Note: the PDK is modified. The flow below ran on ASAP7 with modified .lib files, in which the cells' delays, pin capacitances and power were randomly rescaled. The results are therefore not those of the original ASAP7. The other PDK files (.lef, .gds, wire RC) are unchanged.

File: config.mk
export PLATFORM = asap7
export DESIGN_NAME = systolic_result_drain
export DESIGN_NICKNAME = d
export VERILOG_FILES = /design/src/rtl/systolic_pkg.sv /design/src/rtl/systolic_result_drain.sv
export SDC_FILE = /design/constraint.sdc
export NUM_CORES = 1
export LEC_CHECK = 0
export BUFFER_PORTS_ARGS = -buffer_cell BUFx4_ASAP7_75t_R
export CORE_ASPECT_RATIO = 1.5
export CORE_MARGIN = 1
export CORE_UTILIZATION = 30
export CORNER = TC
export DETAILED_ROUTE_END_ITERATION = 8
export RECOVER_POWER = 25
export SLEW_MARGIN = 20
export SYNTH_ARGS = -nofsm -noshare
export SYNTH_HDL_FRONTEND = slang
export SYNTH_SLANG_ARGS = --single-unit
export TC_NLDM_LIB_FILES = /design/modified/asap7sc7p5t_AO_RVT_TT_nldm_211120.lib /design/modified/asap7sc7p5t_INVBUF_RVT_TT_nldm_220122.lib /design/modified/asap7sc7p5t_OA_RVT_TT_nldm_211120.lib /design/modified/asap7sc7p5t_SIMPLE_RVT_TT_nldm_211120.lib /design/modified/asap7sc7p5t_SEQ_RVT_TT_nldm_220123.lib
export TNS_END_PERCENT = 50
File: constraint.sdc
# times in ps, capacitances in fF
create_clock -name clk -period 270 [get_ports clk]
set_clock_uncertainty 5 [all_clocks]
set_input_delay 27 -clock clk [delete_from_list [all_inputs] [get_ports clk]]
set_output_delay 27 -clock clk [all_outputs]
set_load 0.5 [all_outputs]
File: src/rtl/systolic_pkg.sv
// Shared definitions for the systolic MAC array and its result drain.
package systolic_pkg;

  localparam int N_PE_DEF  = 4;
  localparam int ACC_W_DEF = 32;
  localparam int CNT_W_DEF = 16;

  // Width of a PE index; a single-PE array still needs one bit.
  function automatic int pe_idx_w(input int n);
    return (n > 1) ? $clog2(n) : 1;
  endfunction

  localparam int PE_IDX_W = pe_idx_w(N_PE_DEF);

  typedef enum logic [1:0] {
    IDLE   = 2'd0,
    COUNT  = 2'd1,
    SETTLE = 2'd2,
    DRAIN  = 2'd3
  } drain_state_e;

endpackage

File: src/rtl/systolic_result_drain.sv
// Result drain for the 1xN systolic MAC array: counts operand beats, waits out
// the array skew, snapshots every accumulator and streams them out in order.
//
// state  | meaning
// -------+-------------------------------------------------------------
// IDLE   | no job; the first operand beat starts one
// COUNT  | operand beats arriving, job_len counting
// SETTLE | last beat seen, waiting for it to reach the final PE
// DRAIN  | snapshot held, streaming snap[0..N_PE-1] over valid/ready
module systolic_result_drain
  import systolic_pkg::*;
#(
  parameter int N_PE  = N_PE_DEF,
  parameter int ACC_W = ACC_W_DEF,
  parameter int CNT_W = CNT_W_DEF,
  localparam int IDX_W = pe_idx_w(N_PE)
) (
  input  logic                  clk,
  input  logic                  rst_n,
  input  logic                  in_valid,
  input  logic                  in_last,
  input  logic [N_PE*ACC_W-1:0] acc_in,
  output logic                  out_valid,
  input  logic                  out_ready,
  output logic [ACC_W-1:0]      out_data,
  output logic [IDX_W-1:0]      out_idx,
  output logic                  out_last,
  output logic                  acc_clear,
  output logic [CNT_W-1:0]      job_len,
  output logic                  busy,
  output logic                  err_overrun
);

  localparam logic [CNT_W-1:0] JOB_MAX  = '1;
  localparam logic [IDX_W-1:0] IDX_LAST = IDX_W'(N_PE - 1);

  drain_state_e state, state_nxt;

  logic [IDX_W-1:0] settle_cnt;
  logic [IDX_W-1:0] idx;
  logic [ACC_W-1:0] snap [N_PE];

  // Control strobes decoded from state and handshakes
  logic job_start;
  logic job_beat;
  logic last_accept;
  logic settle_done;
  logic beat_out;
  logic drain_done;
  logic overrun_hit;

  // Decode the per-cycle events the datapath registers react to
  always_comb begin
    job_start   = (state == IDLE) && in_valid;
    job_beat    = (state == COUNT) && in_valid;
    last_accept = ((state == IDLE) || (state == COUNT)) && in_valid && in_last;
    settle_done = (state == SETTLE) && (settle_cnt == '0);
    beat_out    = (state == DRAIN) && out_ready;
    drain_done  = beat_out && (idx == IDX_LAST);
    // Beats outside IDLE/COUNT are dropped, and a saturated counter cannot
    // record another beat; either way the job length is no longer exact.
    overrun_hit = (in_valid && ((state == SETTLE) || (state == DRAIN))) ||
                  (job_beat && (job_len == JOB_MAX));
  end

  // FSM state register
  always_ff @(posedge clk or negedge rst_n) begin
    if (!rst_n) begin
      state <= IDLE;
    end else begin
      state <= state_nxt;
    end
  end

  // FSM next-state logic
  always_comb begin
    state_nxt = state;
    case (state)
      IDLE: begin
        if (in_valid) begin
          state_nxt = in_last ? SETTLE : COUNT;
        end
      end
      COUNT: begin
        if (in_valid && in_last) begin
          state_nxt = SETTLE;
        end
      end
      SETTLE: begin
        if (settle_cnt == '0) begin
          state_nxt = DRAIN;
        end
      end
      DRAIN: begin
        if (drain_done) begin
          state_nxt = IDLE;
        end
      end
      default: state_nxt = IDLE;
    endcase
  end

  // FSM outputs: stream side is purely a function of state and drain index
  always_comb begin
    out_valid = (state == DRAIN);
    busy      = (state != IDLE);
    out_idx   = idx;
    out_data  = snap[idx];
    out_last  = (state == DRAIN) && (idx == IDX_LAST);
  end

  // Job beat counter; holds the last job's length until the next job starts
  always_ff @(posedge clk or negedge rst_n) begin
    if (!rst_n) begin
      job_len <= '0;
    end else if (job_start) begin
      job_len <= CNT_W'(1);
    end else if (job_beat && (job_len != JOB_MAX)) begin
      job_len <= job_len + CNT_W'(1);
    end
  end

  // Sticky overrun flag, cleared only by reset
  always_ff @(posedge clk or negedge rst_n) begin
    if (!rst_n) begin
      err_overrun <= 1'b0;
    end else if (overrun_hit) begin
      err_overrun <= 1'b1;
    end
  end

  // Skew timer: loaded on the last-beat edge so the snapshot lands N_PE edges later
  always_ff @(posedge clk or negedge rst_n) begin
    if (!rst_n) begin
      settle_cnt <= '0;
    end else if (last_accept) begin
      settle_cnt <= IDX_LAST;
    end else if ((state == SETTLE) && (settle_cnt != '0)) begin
      settle_cnt <= settle_cnt - IDX_W'(1);
    end
  end

  // Drain index: restarts at 0 with each snapshot, advances per accepted beat
  always_ff @(posedge clk or negedge rst_n) begin
    if (!rst_n) begin
      idx <= '0;
    end else if (settle_done) begin
      idx <= '0;
    end else if (beat_out) begin
      idx <= drain_done ? '0 : idx + IDX_W'(1);
    end
  end

  // Snapshot bank: all lanes captured together so later array activity is invisible
  always_ff @(posedge clk or negedge rst_n) begin
    if (!rst_n) begin
      for (int i = 0; i < N_PE; i++) begin
        snap[i] <= '0;
      end
    end else if (settle_done) begin
      for (int i = 0; i < N_PE; i++) begin
        snap[i] <= acc_in[i*ACC_W +: ACC_W];
      end
    end
  end

  // Array clear pulse in the cycle after the final beat is accepted
  always_ff @(posedge clk or negedge rst_n) begin
    if (!rst_n) begin
      acc_clear <= 1'b0;
    end else begin
      acc_clear <= drain_done;
    end
  end

endmodule

File: asap7_excerpts/config.mk
# From asap7/config.mk (excerpt)
# The design's config.mk overrides what is set with ?=.
export DONT_USE_CELLS          = *x1p*_ASAP7* *xp*_ASAP7*
export DONT_USE_CELLS          += SDF* ICG*
export PLACE_DENSITY ?= 0.60
export MIN_ROUTING_LAYER       ?= M2
export MIN_CLK_ROUTING_LAYER   ?= M4
export MAX_ROUTING_LAYER       ?= M7
File: asap7_excerpts/tech.lef
# From asap7/lef/asap7_tech_1x_201209.lef (excerpt)
LAYER M1
  TYPE ROUTING ;
  DIRECTION VERTICAL ;
  PITCH 0.036 ;
  WIDTH 0.018 ;
END M1
LAYER M2
  TYPE ROUTING ;
  DIRECTION HORIZONTAL ;
  WIDTH 0.018 ;
  PITCH 0.045 0.036 ;
END M2
LAYER M3
  TYPE ROUTING ;
  DIRECTION VERTICAL ;
  PITCH 0.036 ;
  WIDTH 0.018 ;
END M3
LAYER M4
  TYPE ROUTING ;
  DIRECTION HORIZONTAL ;
  PITCH 0.048 ;
  WIDTH 0.024 ;
END M4
LAYER M5
  TYPE ROUTING ;
  DIRECTION VERTICAL ;
  PITCH 0.048 ;
  WIDTH 0.024 ;
END M5
LAYER M6
  TYPE ROUTING ;
  DIRECTION HORIZONTAL ;
  PITCH 0.064 ;
  WIDTH 0.032 ;
END M6
LAYER M7
  TYPE ROUTING ;
  DIRECTION VERTICAL ;
  PITCH 0.064 ;
  WIDTH 0.032 ;
  TYPE ROUTING ;
  DIRECTION VERTICAL ;
END M7
# From asap7/lef/asap7sc7p5t_28_R_1x_220121a.lef (excerpt)
SITE asap7sc7p5t
  CLASS CORE ;
  SIZE 0.054 BY 0.270 ;
END asap7sc7p5t
File: asap7_excerpts/setRC.tcl
# From asap7/setRC.tcl (excerpt)
# kohm/um and fF/um, for estimates until the routed wires are extracted.
set_layer_rc -layer M2 -resistance 4.62311E-02 -capacitance 1.84542E-01
set_layer_rc -layer M3 -resistance 3.63251E-02 -capacitance 1.53955E-01
set_layer_rc -layer M4 -resistance 2.03083E-02 -capacitance 1.89434E-01
set_layer_rc -layer M5 -resistance 1.93005E-02 -capacitance 1.71593E-01
set_layer_rc -layer M6 -resistance 1.18619E-02 -capacitance 1.76146E-01
set_layer_rc -layer M7 -resistance 1.25311E-02 -capacitance 1.47030E-01
set_wire_rc -signal -resistance 3.23151E-02 -capacitance 1.73323E-01
set_wire_rc -clock -resistance 5.13971E-02 -capacitance 1.44549E-01
File: asap7_excerpts/modified/cells.lib
/* modified .lib: these are not the original PDK's values */
/* An excerpt, not the whole library; the values are the modified ones that the flow read. It holds,
   for a selection of cell families, the type with the most instances after synthesis of the first
   run. It also covers part of the worst setup path after synthesis of the first run. Delay tables
   are given for some arcs of that path, cut to the rows and columns near its slews and loads. Of an
   arc's conditions, only those that set its delay on the path are kept. The other tables are
   samples, cut to their first index points. All files have the units and conditions of the first.
   Everything else is left out. */
/* /design/modified/asap7sc7p5t_AO_RVT_TT_nldm_211120.lib (modified) */
library (asap7sc7p5t_AO_RVT_TT_nldm_211120) {
  delay_model : table_lookup;
  capacitive_load_unit (1,ff);
  leakage_power_unit : "1pW";
  time_unit : "1ps";
  voltage_unit : "1V";
  nom_voltage : 0.7;
  lu_table_template (delay_template_7x7_x1) {
    variable_1 : input_net_transition;
    variable_2 : total_output_net_capacitance;
  }
  power_lut_template (power_template_7x7_x1) {
    variable_1 : input_transition_time;
    variable_2 : total_output_net_capacitance;
  }
  cell (AO21x1_ASAP7_75t_R) {
    area : 0.08748;
    leakage_power () {
      value : 103.133;
    }
    pin (Y) {
      direction : output;
      function : "(A1 * A2) + (B)";
      timing () {
        related_pin : "A1";
        timing_sense : positive_unate;
        timing_type : combinational;
        cell_rise (delay_template_7x7_x1) {
          index_1 ("5, 10, 20");
          index_2 ("0.72, 1.44, 2.88");
          values ( \
            "15.9871, 19.1249, 24.8267", \
            "17.0494, 20.1857, 25.8823", \
            "19.0007, 22.1403, 27.8485" \
          );
        }
      }
      internal_power () {
        related_pin : "B";
        when : "(!A1 * !A2)";
        rise_power (power_template_7x7_x1) {
          index_1 ("5, 10, 20");
          index_2 ("0.72, 1.44, 2.88");
          values ( \
            "0.120276, 0.1251, 0.12905", \
            "0.115325, 0.119877, 0.123972", \
            "0.110475, 0.114311, 0.119478" \
          );
        }
      }
    }
    pin (A1) {
      direction : input;
      capacitance : 0.589387;
    }
    pin (A2) {
      direction : input;
      capacitance : 0.604221;
    }
    pin (B) {
      direction : input;
      capacitance : 0.604981;
    }
  }
}
/* /design/modified/asap7sc7p5t_INVBUF_RVT_TT_nldm_220122.lib (modified) */
library (asap7sc7p5t_INVBUF_RVT_TT_nldm_211120) {
  lu_table_template (delay_template_7x7_x1) {
    variable_1 : input_net_transition;
    variable_2 : total_output_net_capacitance;
  }
  cell (BUFx2_ASAP7_75t_R) {
    area : 0.0729;
    leakage_power () {
      value : 130.969;
    }
    pin (Y) {
      direction : output;
      function : "A";
      timing () {
        related_pin : "A";
        timing_sense : positive_unate;
        timing_type : combinational;
        cell_rise (delay_template_7x7_x1) {
          index_1 ("5, 10, 20");
          index_2 ("1.44, 2.88");
          values ( \
            "9.25511, 11.0671", \
            "10.2266, 12.0006", \
            "11.9922, 13.7781" \
          );
        }
      }
    }
    pin (A) {
      direction : input;
      capacitance : 0.737305;
    }
  }
  cell (INVx1_ASAP7_75t_R) {
    area : 0.04374;
    leakage_power () {
      value : 34.2764;
    }
    pin (Y) {
      direction : output;
      function : "!A";
      timing () {
        related_pin : "A";
        timing_sense : negative_unate;
        timing_type : combinational;
        cell_rise (delay_template_7x7_x1) {
          index_1 ("5, 10");
          index_2 ("0.72, 1.44");
          values ( \
            "5.87108, 8.36506", \
            "7.39446, 9.87351" \
          );
        }
      }
    }
    pin (A) {
      direction : input;
      capacitance : 0.898896;
    }
  }
}
/* /design/modified/asap7sc7p5t_OA_RVT_TT_nldm_211120.lib (modified) */
library (asap7sc7p5t_OA_RVT_TT_nldm_211120) {
  lu_table_template (delay_template_7x7_x1) {
    variable_1 : input_net_transition;
    variable_2 : total_output_net_capacitance;
  }
  cell (OA211x2_ASAP7_75t_R) {
    area : 0.11664;
    leakage_power () {
      value : 147.355;
    }
    pin (Y) {
      direction : output;
      function : "(A1 * B * C) + (A2 * B * C)";
      timing () {
        related_pin : "A1";
        timing_sense : positive_unate;
        timing_type : combinational;
        cell_rise (delay_template_7x7_x1) {
          index_1 ("5, 10, 20");
          index_2 ("1.44, 2.88");
          values ( \
            "15.89, 18.4188", \
            "16.7411, 19.2731", \
            "18.6106, 21.1334" \
          );
        }
      }
    }
    pin (A1) {
      direction : input;
      capacitance : 0.575949;
    }
    pin (A2) {
      direction : input;
      capacitance : 0.609951;
    }
    pin (B) {
      direction : input;
      capacitance : 0.464698;
    }
    pin (C) {
      direction : input;
      capacitance : 0.477256;
    }
  }
}
/* /design/modified/asap7sc7p5t_SIMPLE_RVT_TT_nldm_211120.lib (modified) */
library (asap7sc7p5t_SIMPLE_RVT_TT_nldm_211120) {
  lu_table_template (delay_template_7x7_x1) {
    variable_1 : input_net_transition;
    variable_2 : total_output_net_capacitance;
  }
  power_lut_template (power_template_7x7_x1) {
    variable_1 : input_transition_time;
    variable_2 : total_output_net_capacitance;
  }
  cell (AND2x2_ASAP7_75t_R) {
    area : 0.08748;
    pin (Y) {
      direction : output;
      function : "(A * B)";
      timing () {
        related_pin : "A";
        timing_sense : positive_unate;
        timing_type : combinational;
        cell_rise (delay_template_7x7_x1) {
          index_1 ("20, 40, 80");
          index_2 ("2.88, 5.76, 11.52");
          values ( \
            "22.4926, 27.7799, 37.6453", \
            "25.7627, 31.1294, 41.025", \
            "30.5199, 35.9292, 45.8834" \
          );
        }
      }
      timing () {
        related_pin : "B";
        timing_sense : positive_unate;
        timing_type : combinational;
        cell_rise (delay_template_7x7_x1) {
          index_1 ("5, 10, 20, 40");
          index_2 ("1.44, 2.88, 5.76");
          values ( \
            "16.2854, 19.3197, 24.6058", \
            "17.6753, 20.7038, 25.971", \
            "20.2357, 23.2419, 28.5247", \
            "24.5159, 27.5956, 32.9393" \
          );
        }
      }
    }
    pin (A) {
      direction : input;
      capacitance : 0.468826;
    }
    pin (B) {
      direction : input;
      capacitance : 0.510532;
    }
  }
  cell (AND3x1_ASAP7_75t_R) {
    area : 0.08748;
    leakage_power () {
      value : 74.5624;
    }
    pin (Y) {
      direction : output;
      function : "(A * B * C)";
    }
    pin (A) {
      direction : input;
      capacitance : 0.572062;
    }
    pin (B) {
      direction : input;
      capacitance : 0.536425;
    }
    pin (C) {
      direction : input;
      capacitance : 0.535721;
    }
  }
  cell (AND5x1_ASAP7_75t_R) {
    area : 0.11664;
    pin (Y) {
      direction : output;
      function : "(A * B * C * D * E)";
      timing () {
        related_pin : "C";
        timing_sense : positive_unate;
        timing_type : combinational;
        cell_rise (delay_template_7x7_x1) {
          index_1 ("10, 20, 40");
          index_2 ("5.76, 11.52, 23.04");
          values ( \
            "50.526, 70.2995, 108.657", \
            "52.1566, 71.9265, 110.287", \
            "55.1852, 74.9737, 113.34" \
          );
        }
      }
    }
    pin (A) {
      direction : input;
      capacitance : 0.49999;
    }
    pin (B) {
      direction : input;
      capacitance : 0.453632;
    }
    pin (C) {
      direction : input;
      capacitance : 0.452732;
    }
    pin (D) {
      direction : input;
      capacitance : 0.454128;
    }
    pin (E) {
      direction : input;
      capacitance : 0.489873;
    }
  }
  cell (NAND2x1_ASAP7_75t_R) {
    area : 0.08748;
    leakage_power () {
      value : 92.1479;
    }
    pin (Y) {
      direction : output;
      function : "(!A) + (!B)";
      timing () {
        related_pin : "A";
        timing_sense : negative_unate;
        timing_type : combinational;
        cell_rise (delay_template_7x7_x1) {
          index_1 ("5, 10");
          index_2 ("0.72, 1.44");
          values ( \
            "5.81118, 7.47113", \
            "6.7718, 8.48624" \
          );
        }
      }
    }
    pin (A) {
      direction : input;
      capacitance : 1.02979;
    }
    pin (B) {
      direction : input;
      capacitance : 1.02994;
    }
  }
  cell (NOR2x1_ASAP7_75t_R) {
    area : 0.08748;
    leakage_power () {
      value : 90.2691;
    }
    pin (Y) {
      direction : output;
      function : "(!A * !B)";
      timing () {
        related_pin : "A";
        timing_sense : negative_unate;
        timing_type : combinational;
        cell_rise (delay_template_7x7_x1) {
          index_1 ("5, 10");
          index_2 ("0.72, 1.44");
          values ( \
            "8.83134, 11.501", \
            "10.2621, 12.9529" \
          );
        }
      }
      internal_power () {
        related_pin : "B";
        rise_power (power_template_7x7_x1) {
          index_1 ("5, 10");
          index_2 ("0.72, 1.44");
          values ( \
            "0.212115, 0.216272", \
            "0.205391, 0.211787" \
          );
        }
      }
    }
    pin (A) {
      direction : input;
      capacitance : 0.961306;
    }
    pin (B) {
      direction : input;
      capacitance : 0.976493;
    }
  }
  cell (OR4x1_ASAP7_75t_R) {
    area : 0.10206;
    leakage_power () {
      value : 62.1788;
    }
    pin (Y) {
      direction : output;
      function : "(A) + (B) + (C) + (D)";
      timing () {
        related_pin : "A";
        timing_sense : positive_unate;
        timing_type : combinational;
        cell_rise (delay_template_7x7_x1) {
          index_1 ("5, 10");
          index_2 ("0.72, 1.44, 2.88");
          values ( \
            "9.31258, 11.4279, 15.4458", \
            "10.4821, 12.5874, 16.609" \
          );
        }
      }
    }
    pin (A) {
      direction : input;
      capacitance : 0.643869;
    }
    pin (B) {
      direction : input;
      capacitance : 0.596003;
    }
    pin (C) {
      direction : input;
      capacitance : 0.591599;
    }
    pin (D) {
      direction : input;
      capacitance : 0.612611;
    }
  }
  cell (TIEHIx1_ASAP7_75t_R) {
    area : 0.04374;
    leakage_power () {
      value : 1.01713;
    }
    pin (H) {
      direction : output;
      function : "1";
    }
  }
  cell (XNOR2x1_ASAP7_75t_R) {
    area : 0.17496;
    pin (Y) {
      direction : output;
      function : "(A * B) + (!A * !B)";
      timing () {
        related_pin : "B";
        timing_sense : positive_unate;
        timing_type : combinational;
        when : "A";
        cell_rise (delay_template_7x7_x1) {
          index_1 ("20, 40");
          index_2 ("0.72, 1.44");
          values ( \
            "15.7519, 17.1517", \
            "18.3275, 19.7887" \
          );
        }
      }
    }
    pin (A) {
      direction : input;
      capacitance : 1.64112;
    }
    pin (B) {
      direction : input;
      capacitance : 1.63766;
    }
  }
  cell (XNOR2x2_ASAP7_75t_R) {
    area : 0.16038;
    leakage_power () {
      value : 229.441;
    }
    pin (Y) {
      direction : output;
      function : "(A * B) + (!A * !B)";
    }
    pin (A) {
      direction : input;
      capacitance : 1.05047;
    }
    pin (B) {
      direction : input;
      capacitance : 1.01558;
    }
  }
}
/* /design/modified/asap7sc7p5t_SEQ_RVT_TT_nldm_220123.lib (modified) */
library (asap7sc7p5t_SEQ_RVT_TT_nldm_220123) {
  lu_table_template (delay_template_7x7) {
    variable_1 : input_net_transition;
    variable_2 : total_output_net_capacitance;
  }
  power_lut_template (passive_power_template_7x1) {
    variable_1 : input_transition_time;
  }
  cell (DFFASRHQNx1_ASAP7_75t_R) {
    area : 0.37908;
    leakage_power () {
      value : 294.326;
    }
    pin (QN) {
      direction : output;
      function : "IQN";
      timing () {
        related_pin : "CLK";
        timing_sense : non_unate;
        timing_type : rising_edge;
        cell_rise (delay_template_7x7) {
          index_1 ("5, 10");
          index_2 ("1.44, 2.88, 5.76");
          values ( \
            "36.1425, 41.601, 50.6296", \
            "37.2452, 42.7075, 51.7366" \
          );
        }
      }
    }
    pin (CLK) {
      direction : input;
      capacitance : 0.50456;
      internal_power () {
        when : "(!D * !RESETN * !SETN * !QN)";
        rise_power (passive_power_template_7x1) {
          index_1 ("5, 10");
          values ( \
            "0.309736, 0.306365" \
          );
        }
      }
    }
    pin (D) {
      direction : input;
      capacitance : 0.61223;
    }
    pin (RESETN) {
      direction : input;
      capacitance : 0.806371;
    }
    pin (SETN) {
      direction : input;
      capacitance : 1.1766;
    }
    ff (IQN,IQNN) {
      clear : "!SETN";
      clocked_on : "CLK";
      next_state : "!D";
      preset : "!RESETN";
    }
  }
}
# results with the modified .lib
The excerpt's cells in the synthesized netlist of the first run
{"lib_cell": "AO21x1", "count": 198, "total_area_um2": 17.321}
{"lib_cell": "DFFASRHQNx1", "count": 152, "total_area_um2": 57.620}
{"lib_cell": "NOR2x1", "count": 103, "total_area_um2": 9.010}
{"lib_cell": "INVx1", "count": 95, "total_area_um2": 4.155}
{"lib_cell": "AND3x1", "count": 72, "total_area_um2": 6.299}
{"lib_cell": "BUFx2", "count": 52, "total_area_um2": 3.791}
{"lib_cell": "NAND2x1", "count": 40, "total_area_um2": 3.499}
{"lib_cell": "OA211x2", "count": 34, "total_area_um2": 3.966}
{"lib_cell": "AND2x2", "count": 10, "total_area_um2": 0.875}
{"lib_cell": "OR4x1", "count": 8, "total_area_um2": 0.816}
{"lib_cell": "XNOR2x2", "count": 6, "total_area_um2": 0.962}
{"lib_cell": "XNOR2x1", "count": 1, "total_area_um2": 0.175}
{"lib_cell": "AND5x1", "count": 1, "total_area_um2": 0.117}
{"lib_cell": "TIEHIx1", "count": 1, "total_area_um2": 0.044}
{"lib_cell": "types not in the excerpt (18)", "count": 36, "total_area_um2": 3.922}
{"lib_cell": "all cells", "count": 809, "total_area_um2": 112.572}

Slew, load and delay along the worst setup path after synthesis of the first run
Ideal clock, no wire load.
{"block": "synth_launch", "path_type": "register to register", "launch_clock_arrival_ps": 0.0}
{"lib_cell": "DFFASRHQNx1", "pins": "CLK -> QN", "edge_in_out": "rise -> rise", "input_slew_ps": 0.0, "load_cap_fF": 5.64, "arc_delay_ps": 49.1, "out_arrival_ps": 49.1}
{"lib_cell": "AND2x2", "pins": "A -> Y", "edge_in_out": "rise -> rise", "input_slew_ps": 39.8, "load_cap_fF": 5.13, "arc_delay_ps": 29.9, "out_arrival_ps": 79.1}
{"lib_cell": "AND2x2", "pins": "B -> Y", "edge_in_out": "rise -> rise", "input_slew_ps": 23.4, "load_cap_fF": 3.66, "arc_delay_ps": 25.4, "out_arrival_ps": 104.5}
{"lib_cell": "AND5x1", "pins": "C -> Y", "edge_in_out": "rise -> rise", "input_slew_ps": 18.0, "load_cap_fF": 2.54, "arc_delay_ps": 40.8, "out_arrival_ps": 145.3}
{"lib_cell": "XNOR2x1", "pins": "B -> Y", "edge_in_out": "rise -> rise", "input_slew_ps": 26.9, "load_cap_fF": 0.51, "arc_delay_ps": 16.2, "out_arrival_ps": 161.5}
{"lib_cell": "AND2x2", "pins": "B -> Y", "edge_in_out": "rise -> rise", "input_slew_ps": 11.9, "load_cap_fF": 0.61, "arc_delay_ps": 16.4, "out_arrival_ps": 177.9}
{"block": "synth_path_end", "t_arrival_ps": 177.9, "required_time_ps": 253.1, "slack_ps": 75.2}

# results with the modified .lib
==> results of run 1 <==
==> final cells by class <==
type,instances,area [µm²],share of cell area
well taps,174,5.07,0.0332
flip-flops and latches,152,57.6,0.377
clock buffers,22,5.80,0.0380
multi-input cells,502,46.3,0.303
inverters,95,4.16,0.0272
repair buffers,280,26.6,0.174
tie cells,152,6.65,0.0435
clock inverters,10,0.656,0.00429
==> kinds of logic (layout without fill, tap and decap cells) <==
logic type             count (synthesis)  count (layout)  synth area share
flip-flops                           152             152             0.512
AO/OA/AOI/OAI                        242             242             0.200
other                                  1             152          0.000389
XOR/XNOR                               7               7            0.0101
AND/OR/NAND/NOR                      253             253             0.202
buffers and inverters                154             407            0.0760
==> flip-flops by register name, indices dropped and copies added (netlist names) <==
name / cells
snap: 128
job_len: 16
out_idx: 2
settle_cnt: 2
state: 2
acc_clear: 1
err_overrun: 1
==> worst max-delay path, stage by stage (launching register included) <==
cell         delay, ps
DFFASRHQNx1         44
BUFx10              20
NOR2x1              24
AO21x1              24
AO21x1              21
BUFx4               14
==> power breakdown <==
part / switching (mW) / internal [mW]
sequential: 0.199 / 1.18
clock: 0.344 / 0.331
combinational: 0.823 / 0.853
==> placed cells by master (no fill, tap or decap), drive strengths merged, types with 2 or more instances in the layout <==
master | Yosys | layout
AND2 | 11 | 11
AND3 | 74 | 74
AND4 | 4 | 4
AO21 | 199 | 199
BUF | 59 | 302
DFFASRHQN | 152 | 152
INV | 95 | 105
NAND2 | 40 | 40
NOR2 | 103 | 103
OA21 | 3 | 3
OA211 | 34 | 34
OAI21 | 2 | 2
OR2 | 2 | 2
OR3 | 6 | 6
OR4 | 9 | 9
OR5 | 2 | 2
TIEHI | 1 | 152
XNOR2 | 7 | 7
==> metal layers <==
metal / vias up / wire [µm] / GRT usage
M4: 108 / 247 / 0.0278
M1: 3308 / - / -
M2: 4817 / 1080 / 0.167
M7: - / 0 / 0
M6: 0 / 0 / 0
M3: 459 / 1440 / 0.158
M5: 0 / 113 / 0.0270
==> repair_timing <==
action	in CTS	in global routing
hold buffers	71	0
setup endpoints to repair	0	0
gates resized for setup	0	0
hold endpoints to repair	92	0
==> metrics by stage <==
step / std cells / area [µm²] / utilization / TNS (ps)
floorplan: 960 / 119 / - / 0
global placement: 1284 / 141 / 0.382 / 0
detailed placement: 1284 / 141 / 0.382 / 0
CTS: 1387 / 153 / 0.413 / 0
global route: 1387 / 153 / 0.413 / 0
finish: 1387 / 153 / 0.413 / -6.55
==> worst max-delay path by stage <==
stage	from	endpoint	slack, ps	depth (start not counted)
detailed placement	state[1]	snap[86]	44	6
floorplan	state[1]	job_len[13]	75	5
global placement	state[1]	snap[88]	46	6
finish	out_idx[0]	out_data[7]	-4	5
global route	out_idx[0]	out_data[11]	8	5
CTS	out_idx[0]	out_data[7]	22	5
==> impl_metrics.ini, run 1 <==
[yosys]
yosysWarningCount = 1
synthArstFlopShare = 1.00
synth_cell_type_count = 32
synth_top_cell_by_area = DFFASRHQNx1
synth_top_area_frac = 0.512
syn_avg_cell_area_um2 = 0.139
synth_area_leaders = DFFASRHQNx1, AO21x1, NOR2x1, AND3x1, INVx1
yosysSeqAreaShare = 0.512
synth.cell_area_um2 = 113
postSynthCellCount = 809
synth-main-ff-cell = DFFASRHQNx1
yosysMostFrequentCell = AO21x1
ys_ff_latch = 152
yosys-top-cells-count = AO21x1, DFFASRHQNx1, NOR2x1, INVx1, AND3x1

[route]
drt_iter0_markers = 133
avgViaCountPerCell = 6.27
drc = 0
ant_nets = 0
vias = 8692
drt_wl_total_mm = 2.88
wire_per_inst_um = 2.08
dr.pass1.iters = 4

[clock_tree]
cts_root_buffer = BUFx8
clock_latency_ps = 49
cts.path.max_buffers = 2
cts_tree = done
cts_setup_buffers = 0
clock_sinks = 152
cts_inserted_buffers = 17
clk_pin_slew_ps = 9
htree_levels = 4

[timing]
setup_slack_ps = -3.77
hold_violations = 0
whs_ps = 4.96
relSlewSlack = 0.300
max_slew.worst_pin.slew_ps = 224
slew_viol_final = 0
grt_setup_unrepaired = no
setup_violations = 5
period_share = 1.01
fin_crit_ps = 274
fmax_mhz = 3650

[layout]
nNetsFinal = 1333
num_antenna_cells = 0
fill_cells = 1897
layout-drive-gt1-share = 0.307
syn_to_final_growth_pct = 35.8

[placed_design]
port-buffer-count = 187
dp_slack_ps = 44.0
dp_hpwl_mm = 1.97
gp_congestion = 0.541

[pwr]
power_density_mw_per_mm2 = 24400
p_leak_nw = 104
ir_drop_mv = 7.34
p_total_mw = 3.73

[worst_hold_path]
min_from = acc_in[91]
holdPathStages = 3
hold_class = in2reg
holdPathEnd = snap[59]

[grt]
grt_pass1_vias = 8506
grt_pass1_wl_mm = 4.50
grt_max_degree = 77
grtUsageTotal = 0.0777
overflow = 0

[setup_path]
ff2ff_setup_slack_ps = 39
cp-end-kind = output pin
cp.arrival_ps = 242
rr_worst_depth = 6
rr_endpoint = snap[85]
cp.required_ps = 238
crit_fanout = 76
worstSetupStartpointType = flip-flop
critPathKind = reg2out
worstReg2RegStart = state[1]

[floorplanning]
ioPinCount = 188
num_rows = 87
start_util = 0.304
fp.dieW_um = 17.8
die_area_um2 = 458
core_area_um2 = 370
die_y_um = 25.7

[flow_run]
drv_cap = 0

[status]
failed_checks = setup timing
status = complete, but fails checks
No activity file was read; power rests on OpenSTA's default activity.
==> inputs of run 2 (changes only) <==
--- a/config.mk
+++ b/config.mk
@@ -12,6 +12,7 @@
 export CORNER = TC
 export DETAILED_ROUTE_END_ITERATION = 8
 export RECOVER_POWER = 25
+export SKIP_CTS_REPAIR_TIMING = 1
 export SLEW_MARGIN = 20
 export SYNTH_ARGS = -nofsm -noshare
 export SYNTH_HDL_FRONTEND = slang
# results with the modified .lib
==> impl_metrics.ini, run 2 (same netlist as run 1, synthesis figures left out) <==
[clock_tree]
clock_sinks = 152
cts.path.max_buffers = 2
cts_inserted_buffers = 17
cts_root_buffer = BUFx8
htree_levels = 4
clk_pin_slew_ps = 7
cts_tree = done
clock_latency_ps = 48

[route]
wirelength_m2_mm = 1.09
wl_m3_mm = 1.44
wl_m4_um = 246
drc = 0
highest_layer = M5
vias = 8708
ant_nets = 0
avgViaCountPerCell = 6.28
drt_wl_total_mm = 2.88
drt_iter0_markers = 173
dr.pass1.iters = 4
wire_per_inst_um = 2.08

[setup_path]
worstSetupStartpointType = flip-flop
cp_top_family = compound AO/OA/AOI/OAI gates
cp_cell_sequence = BUFx10 -> NOR2x1 -> AO21x1 -> AO21x1 -> BUFx4
cp-end-kind = output pin
cp.required_ps = 238
crit_slowest_cell = DFFASRHQNx1
crit_path_max_incr_delay_ps = 44
cp_common_cell = AO21x1
cp.arrival_ps = 276
critPathKind = reg2out
crit_fanout = 76
worst-path-buf-inv = 2

[status]
failed_checks = setup timing
status = complete, but fails checks

[layout]
final_cell_mix = AO21x1, BUFx4, DFFASRHQNx1, TIEHIx1, NOR2x1
largestRegisters = snap (128), job_len (16)
final_util = 0.413
nNetsFinal = 1332
num_antenna_cells = 0
regMostFlops = snap
largest_register_ffs = 128
stdcell_area_um2 = 153
layout_commonest_cell = AO21x1
syn_to_final_growth_pct = 35.9
layout-drive-gt1-share = 0.309

[timing]
period_share = 1.14
slew_viol_final = 0
hold_violations = 0
max_slew.worst_pin.slew_ps = 242
setup_slack_ps = -38.2
relSlewSlack = 0.243
setup_violations = 14
fmax_mhz = 3240
fin_crit_ps = 308

[placed_design]
dpl_cell_area_um2 = 141
gp_congestion = 0.541
dp_hpwl_mm = 1.97
dp_slack_ps = 44.0
port-buffer-count = 187

[grt]
grt_pass1_wl_mm = 4.39
grtUsageTotal = 0.0763
grt_max_degree = 77
overflow = 0
grt_pass1_vias = 8143

[worst_hold_path]
hold_class = in2reg

[pwr]
ir_drop_mv = 7.35
p_leak_nw = 104
power_density_mw_per_mm2 = 24400

[floorplanning]
num_rows = 87
fp.dieW_um = 17.8
die_y_um = 25.7
core_area_um2 = 370
ioPinCount = 188
die_area_um2 = 458
start_util = 0.304

[flow_run]
drv_cap = 0
run 2: layout make-up:
cell class / instances / area [µm²]
well taps: 174 / 5.07
repair buffers: 279 / 26.5
clock buffers: 22 / 5.80
flip-flops and latches: 152 / 57.6
multi-input cells: 502 / 46.5
inverters: 95 / 4.16
clock inverters: 10 / 0.656
fillers: 1892 / 217
tie cells: 152 / 6.65
run 2: path summary, 6_finish.rpt:
check / cells after the start / startpoint / end / slack [ps]
worst max register to register: 6 / state[1] / snap[85] / 39
max in group asynchronous: 4 / rst_n / snap[40] / 135
min in group asynchronous: 3 / rst_n / snap[52] / 21
worst min-delay path: 3 / acc_in[114] / snap[18] / 2
worst max-delay path: 5 / out_idx[0] / out_data[11] / -38
worst min register to register: 1 / job_len[15] / job_len[15] / 34
run 2: where the power goes:
| group | leakage (nW) | internal (mW) | switching [mW] |
|---|---|---|---|
| Combinational | 69.6 | 0.858 | 0.824 |
| Sequential | 25.5 | 1.18 | 0.201 |
| Clock | 9.04 | 0.331 | 0.343 |
run 2: worst register-to-register path: stages, from the launching register on:
cell and delay [ps]:
DFFASRHQNx1 53, INVx1 24, AND3x4 27, AND2x2 46, BUFx6f 26, NOR2x1 20
AO21x1 22
run 2: metrics by stage:
step / hold slack, ps / power [mW] / cells / TNS (ps)
2_1_floorplan: 8.46 / 2.63 / 960 / 0
3_3_place_gp: 33.7 / 3.05 / 1284 / 0
3_5_place_dp: 33.9 / 3.06 / 1284 / 0
4_1_cts: -14.5 / 3.75 / 1316 / 0
5_1_grt: 0.124 / 3.88 / 1386 / -422
6_report: 1.79 / 3.73 / 1386 / -374
run 2: metal layers:
| metal | vias up | global-route usage |
|---|---|---|
| M2 | 4816 | 0.164 |
| M3 | 478 | 0.153 |
| M7 | - | 0 |
| M5 | 0 | 0.0280 |
| M1 | 3306 | - |
| M4 | 108 | 0.0293 |
| M6 | 0 | 0 |
==> inputs of run 3 (changes only) <==
--- a/config.mk
+++ b/config.mk
@@ -5,6 +5,7 @@
 export SDC_FILE = /design/constraint.sdc
 export NUM_CORES = 1
 export LEC_CHECK = 0
+export ABC_AREA = 1
 export BUFFER_PORTS_ARGS = -buffer_cell BUFx4_ASAP7_75t_R
 export CORE_ASPECT_RATIO = 1.5
 export CORE_MARGIN = 1
# results with the modified .lib
==> impl_metrics.ini, run 3 <==
[timing]
period_share = 0.925
hold_violations = 0
setup_violations = 0
grt_setup_unrepaired = no
fin_crit_ps = 250
max_slew.worst_pin.slew_ps = 177
setup_slack_ps = 20.3
slew_viol_final = 0
tns_ps = 0
fmax_mhz = 4000
relSlewSlack = 0.447
whs_ps = 0.470

[yosys]
yosysSeqAreaShare = 0.496
syn_avg_cell_area_um2 = 0.152
postSynthCellCount = 765
ys_ff_latch = 152
synth_top_cell_by_area = DFFASRHQNx1
synth_cell_type_count = 27
yosys-top-cells-count = AO21x1, DFFASRHQNx1, NOR2x1, NAND2x1, INVx1
synthArstFlopShare = 1.00
yosysMostFrequentCell = AO21x1
synth_area_leaders = DFFASRHQNx1, AO21x1, NOR2x1, NAND2x1, OA22x2
synth.cell_area_um2 = 116
synth_top_area_frac = 0.496
yosysWarningCount = 1
synth-main-ff-cell = DFFASRHQNx1

[placed_design]
dp_hpwl_mm = 2.08
dp_slack_ps = 62.4
gp_congestion = 0.547
port-buffer-count = 187
place_inst = 1254

[route]
drc = 0
avgViaCountPerCell = 6.08
drt_iter0_markers = 215
drt_wl_total_mm = 2.90
wire_per_inst_um = 2.03
vias = 8689
ant_nets = 0
dr.pass1.iters = 4

[setup_path]
critPathKind = reg2out
ff2ff_setup_slack_ps = 44
cp.arrival_ps = 218
cp.required_ps = 238
cp-end-kind = output pin
worstSetupStartpointType = flip-flop
crit_fanout = 35

[layout]
num_antenna_cells = 0
syn_to_final_growth_pct = 38.9
largestRegisters = snap (128), job_len (16)
final_cell_mix = AO21x1, BUFx4, DFFASRHQNx1, TIEHIx1, BUFx2
final_util = 0.419
regMostFlops = snap
largest_register_ffs = 128
layout_commonest_cell = AO21x1
finalNonFillerCells = 1430
nNetsFinal = 1372
layout-drive-gt1-share = 0.362

[status]
status = completed

[clock_tree]
cts_inserted_buffers = 17
clock_latency_ps = 53
cts_tree = done
clock_sinks = 152
htree_levels = 4
clk_pin_slew_ps = 8
cts.path.max_buffers = 2
cts_root_buffer = BUFx8

[floorplanning]
die_y_um = 26.1
die_area_um2 = 472
ioPinCount = 188
core_area_um2 = 385
fp.dieW_um = 18.1
num_rows = 89
start_util = 0.302

[grt]
grt_pass1_vias = 7639
grtUsageTotal = 0.0730
grt_max_degree = 78
overflow = 0
grt_pass1_wl_mm = 4.26

[flow_run]
drv_cap = 0

[pwr]
power_density_mw_per_mm2 = 23400
ir_drop_mv = 8.56
p_leak_nw = 113

[worst_hold_path]
hold_class = in2reg
## run 3: worst paths after layout
path	from	to	cells past startpoint
min in group asynchronous	rst_n	snap[109]	3
min reg2reg	job_len[15]	job_len[15]	1
max	out_idx[0]	out_data[31]	5
max in group asynchronous	rst_n	snap[126]	4
min	acc_in[84]	snap[52]	3
max reg2reg	state[1]	snap[119]	7
## run 3: per-stage QoR
stage | power (mW) | cell area (µm²)
floorplan | 2.63 | 123
global placement | 3.01 | 144
detailed placement | 3.02 | 144
CTS | 3.77 | 151
global route | 3.91 | 161
finish | 3.77 | 161
## run 3: worst max-delay path: stages (launching register included)
cell         delay [ps]
DFFASRHQNx1          61
INVx1                23
BUFx3                31
AO21x1               29
NAND2x1               6
BUFx4                13
## run 3: cells by family (layout without fill, tap and decap cells)
family	Yosys count	after routing	synth area share
compound gates	261	261	0.220
xor+xnor	7	7	0.00966
buf+inv	91	427	0.0660
flops	152	152	0.496
other cells	1	152	0.000376
simple gates	253	253	0.209
## run 3: power breakdown
part / total, mW / internal [mW] / leakage [nW] / switching (mW)
combinational: 1.65 / 0.841 / 77.0 / 0.808
sequential: 1.39 / 1.15 / 25.4 / 0.232
clock: 0.738 / 0.381 / 10.4 / 0.357
total: 3.77 / 2.38 / 113 / 1.40
## run 3: final cells by class
class,count,area (µm²)
fillers,1862,224
flip-flops and latches,152,57.6
multi-input cells,521,50.9
repair buffers,349,31.6
clock buffers,24,6.65
tie cells,152,6.65
well taps,178,5.19
inverters,46,2.26
clock inverters,8,0.612
## run 3: routing by layer
| layer | wire (µm) | global-route usage | vias to the layer above |
|---|---|---|---|
| M1 | - | - | 3326 |
| M2 | 1080 | 0.154 | 4836 |
| M3 | 1490 | 0.151 | 417 |
| M4 | 218 | 0.0271 | 110 |
| M5 | 113 | 0.0246 | 0 |
| M6 | 0 | 0 | 0 |
| M7 | 0 | 0 | - |
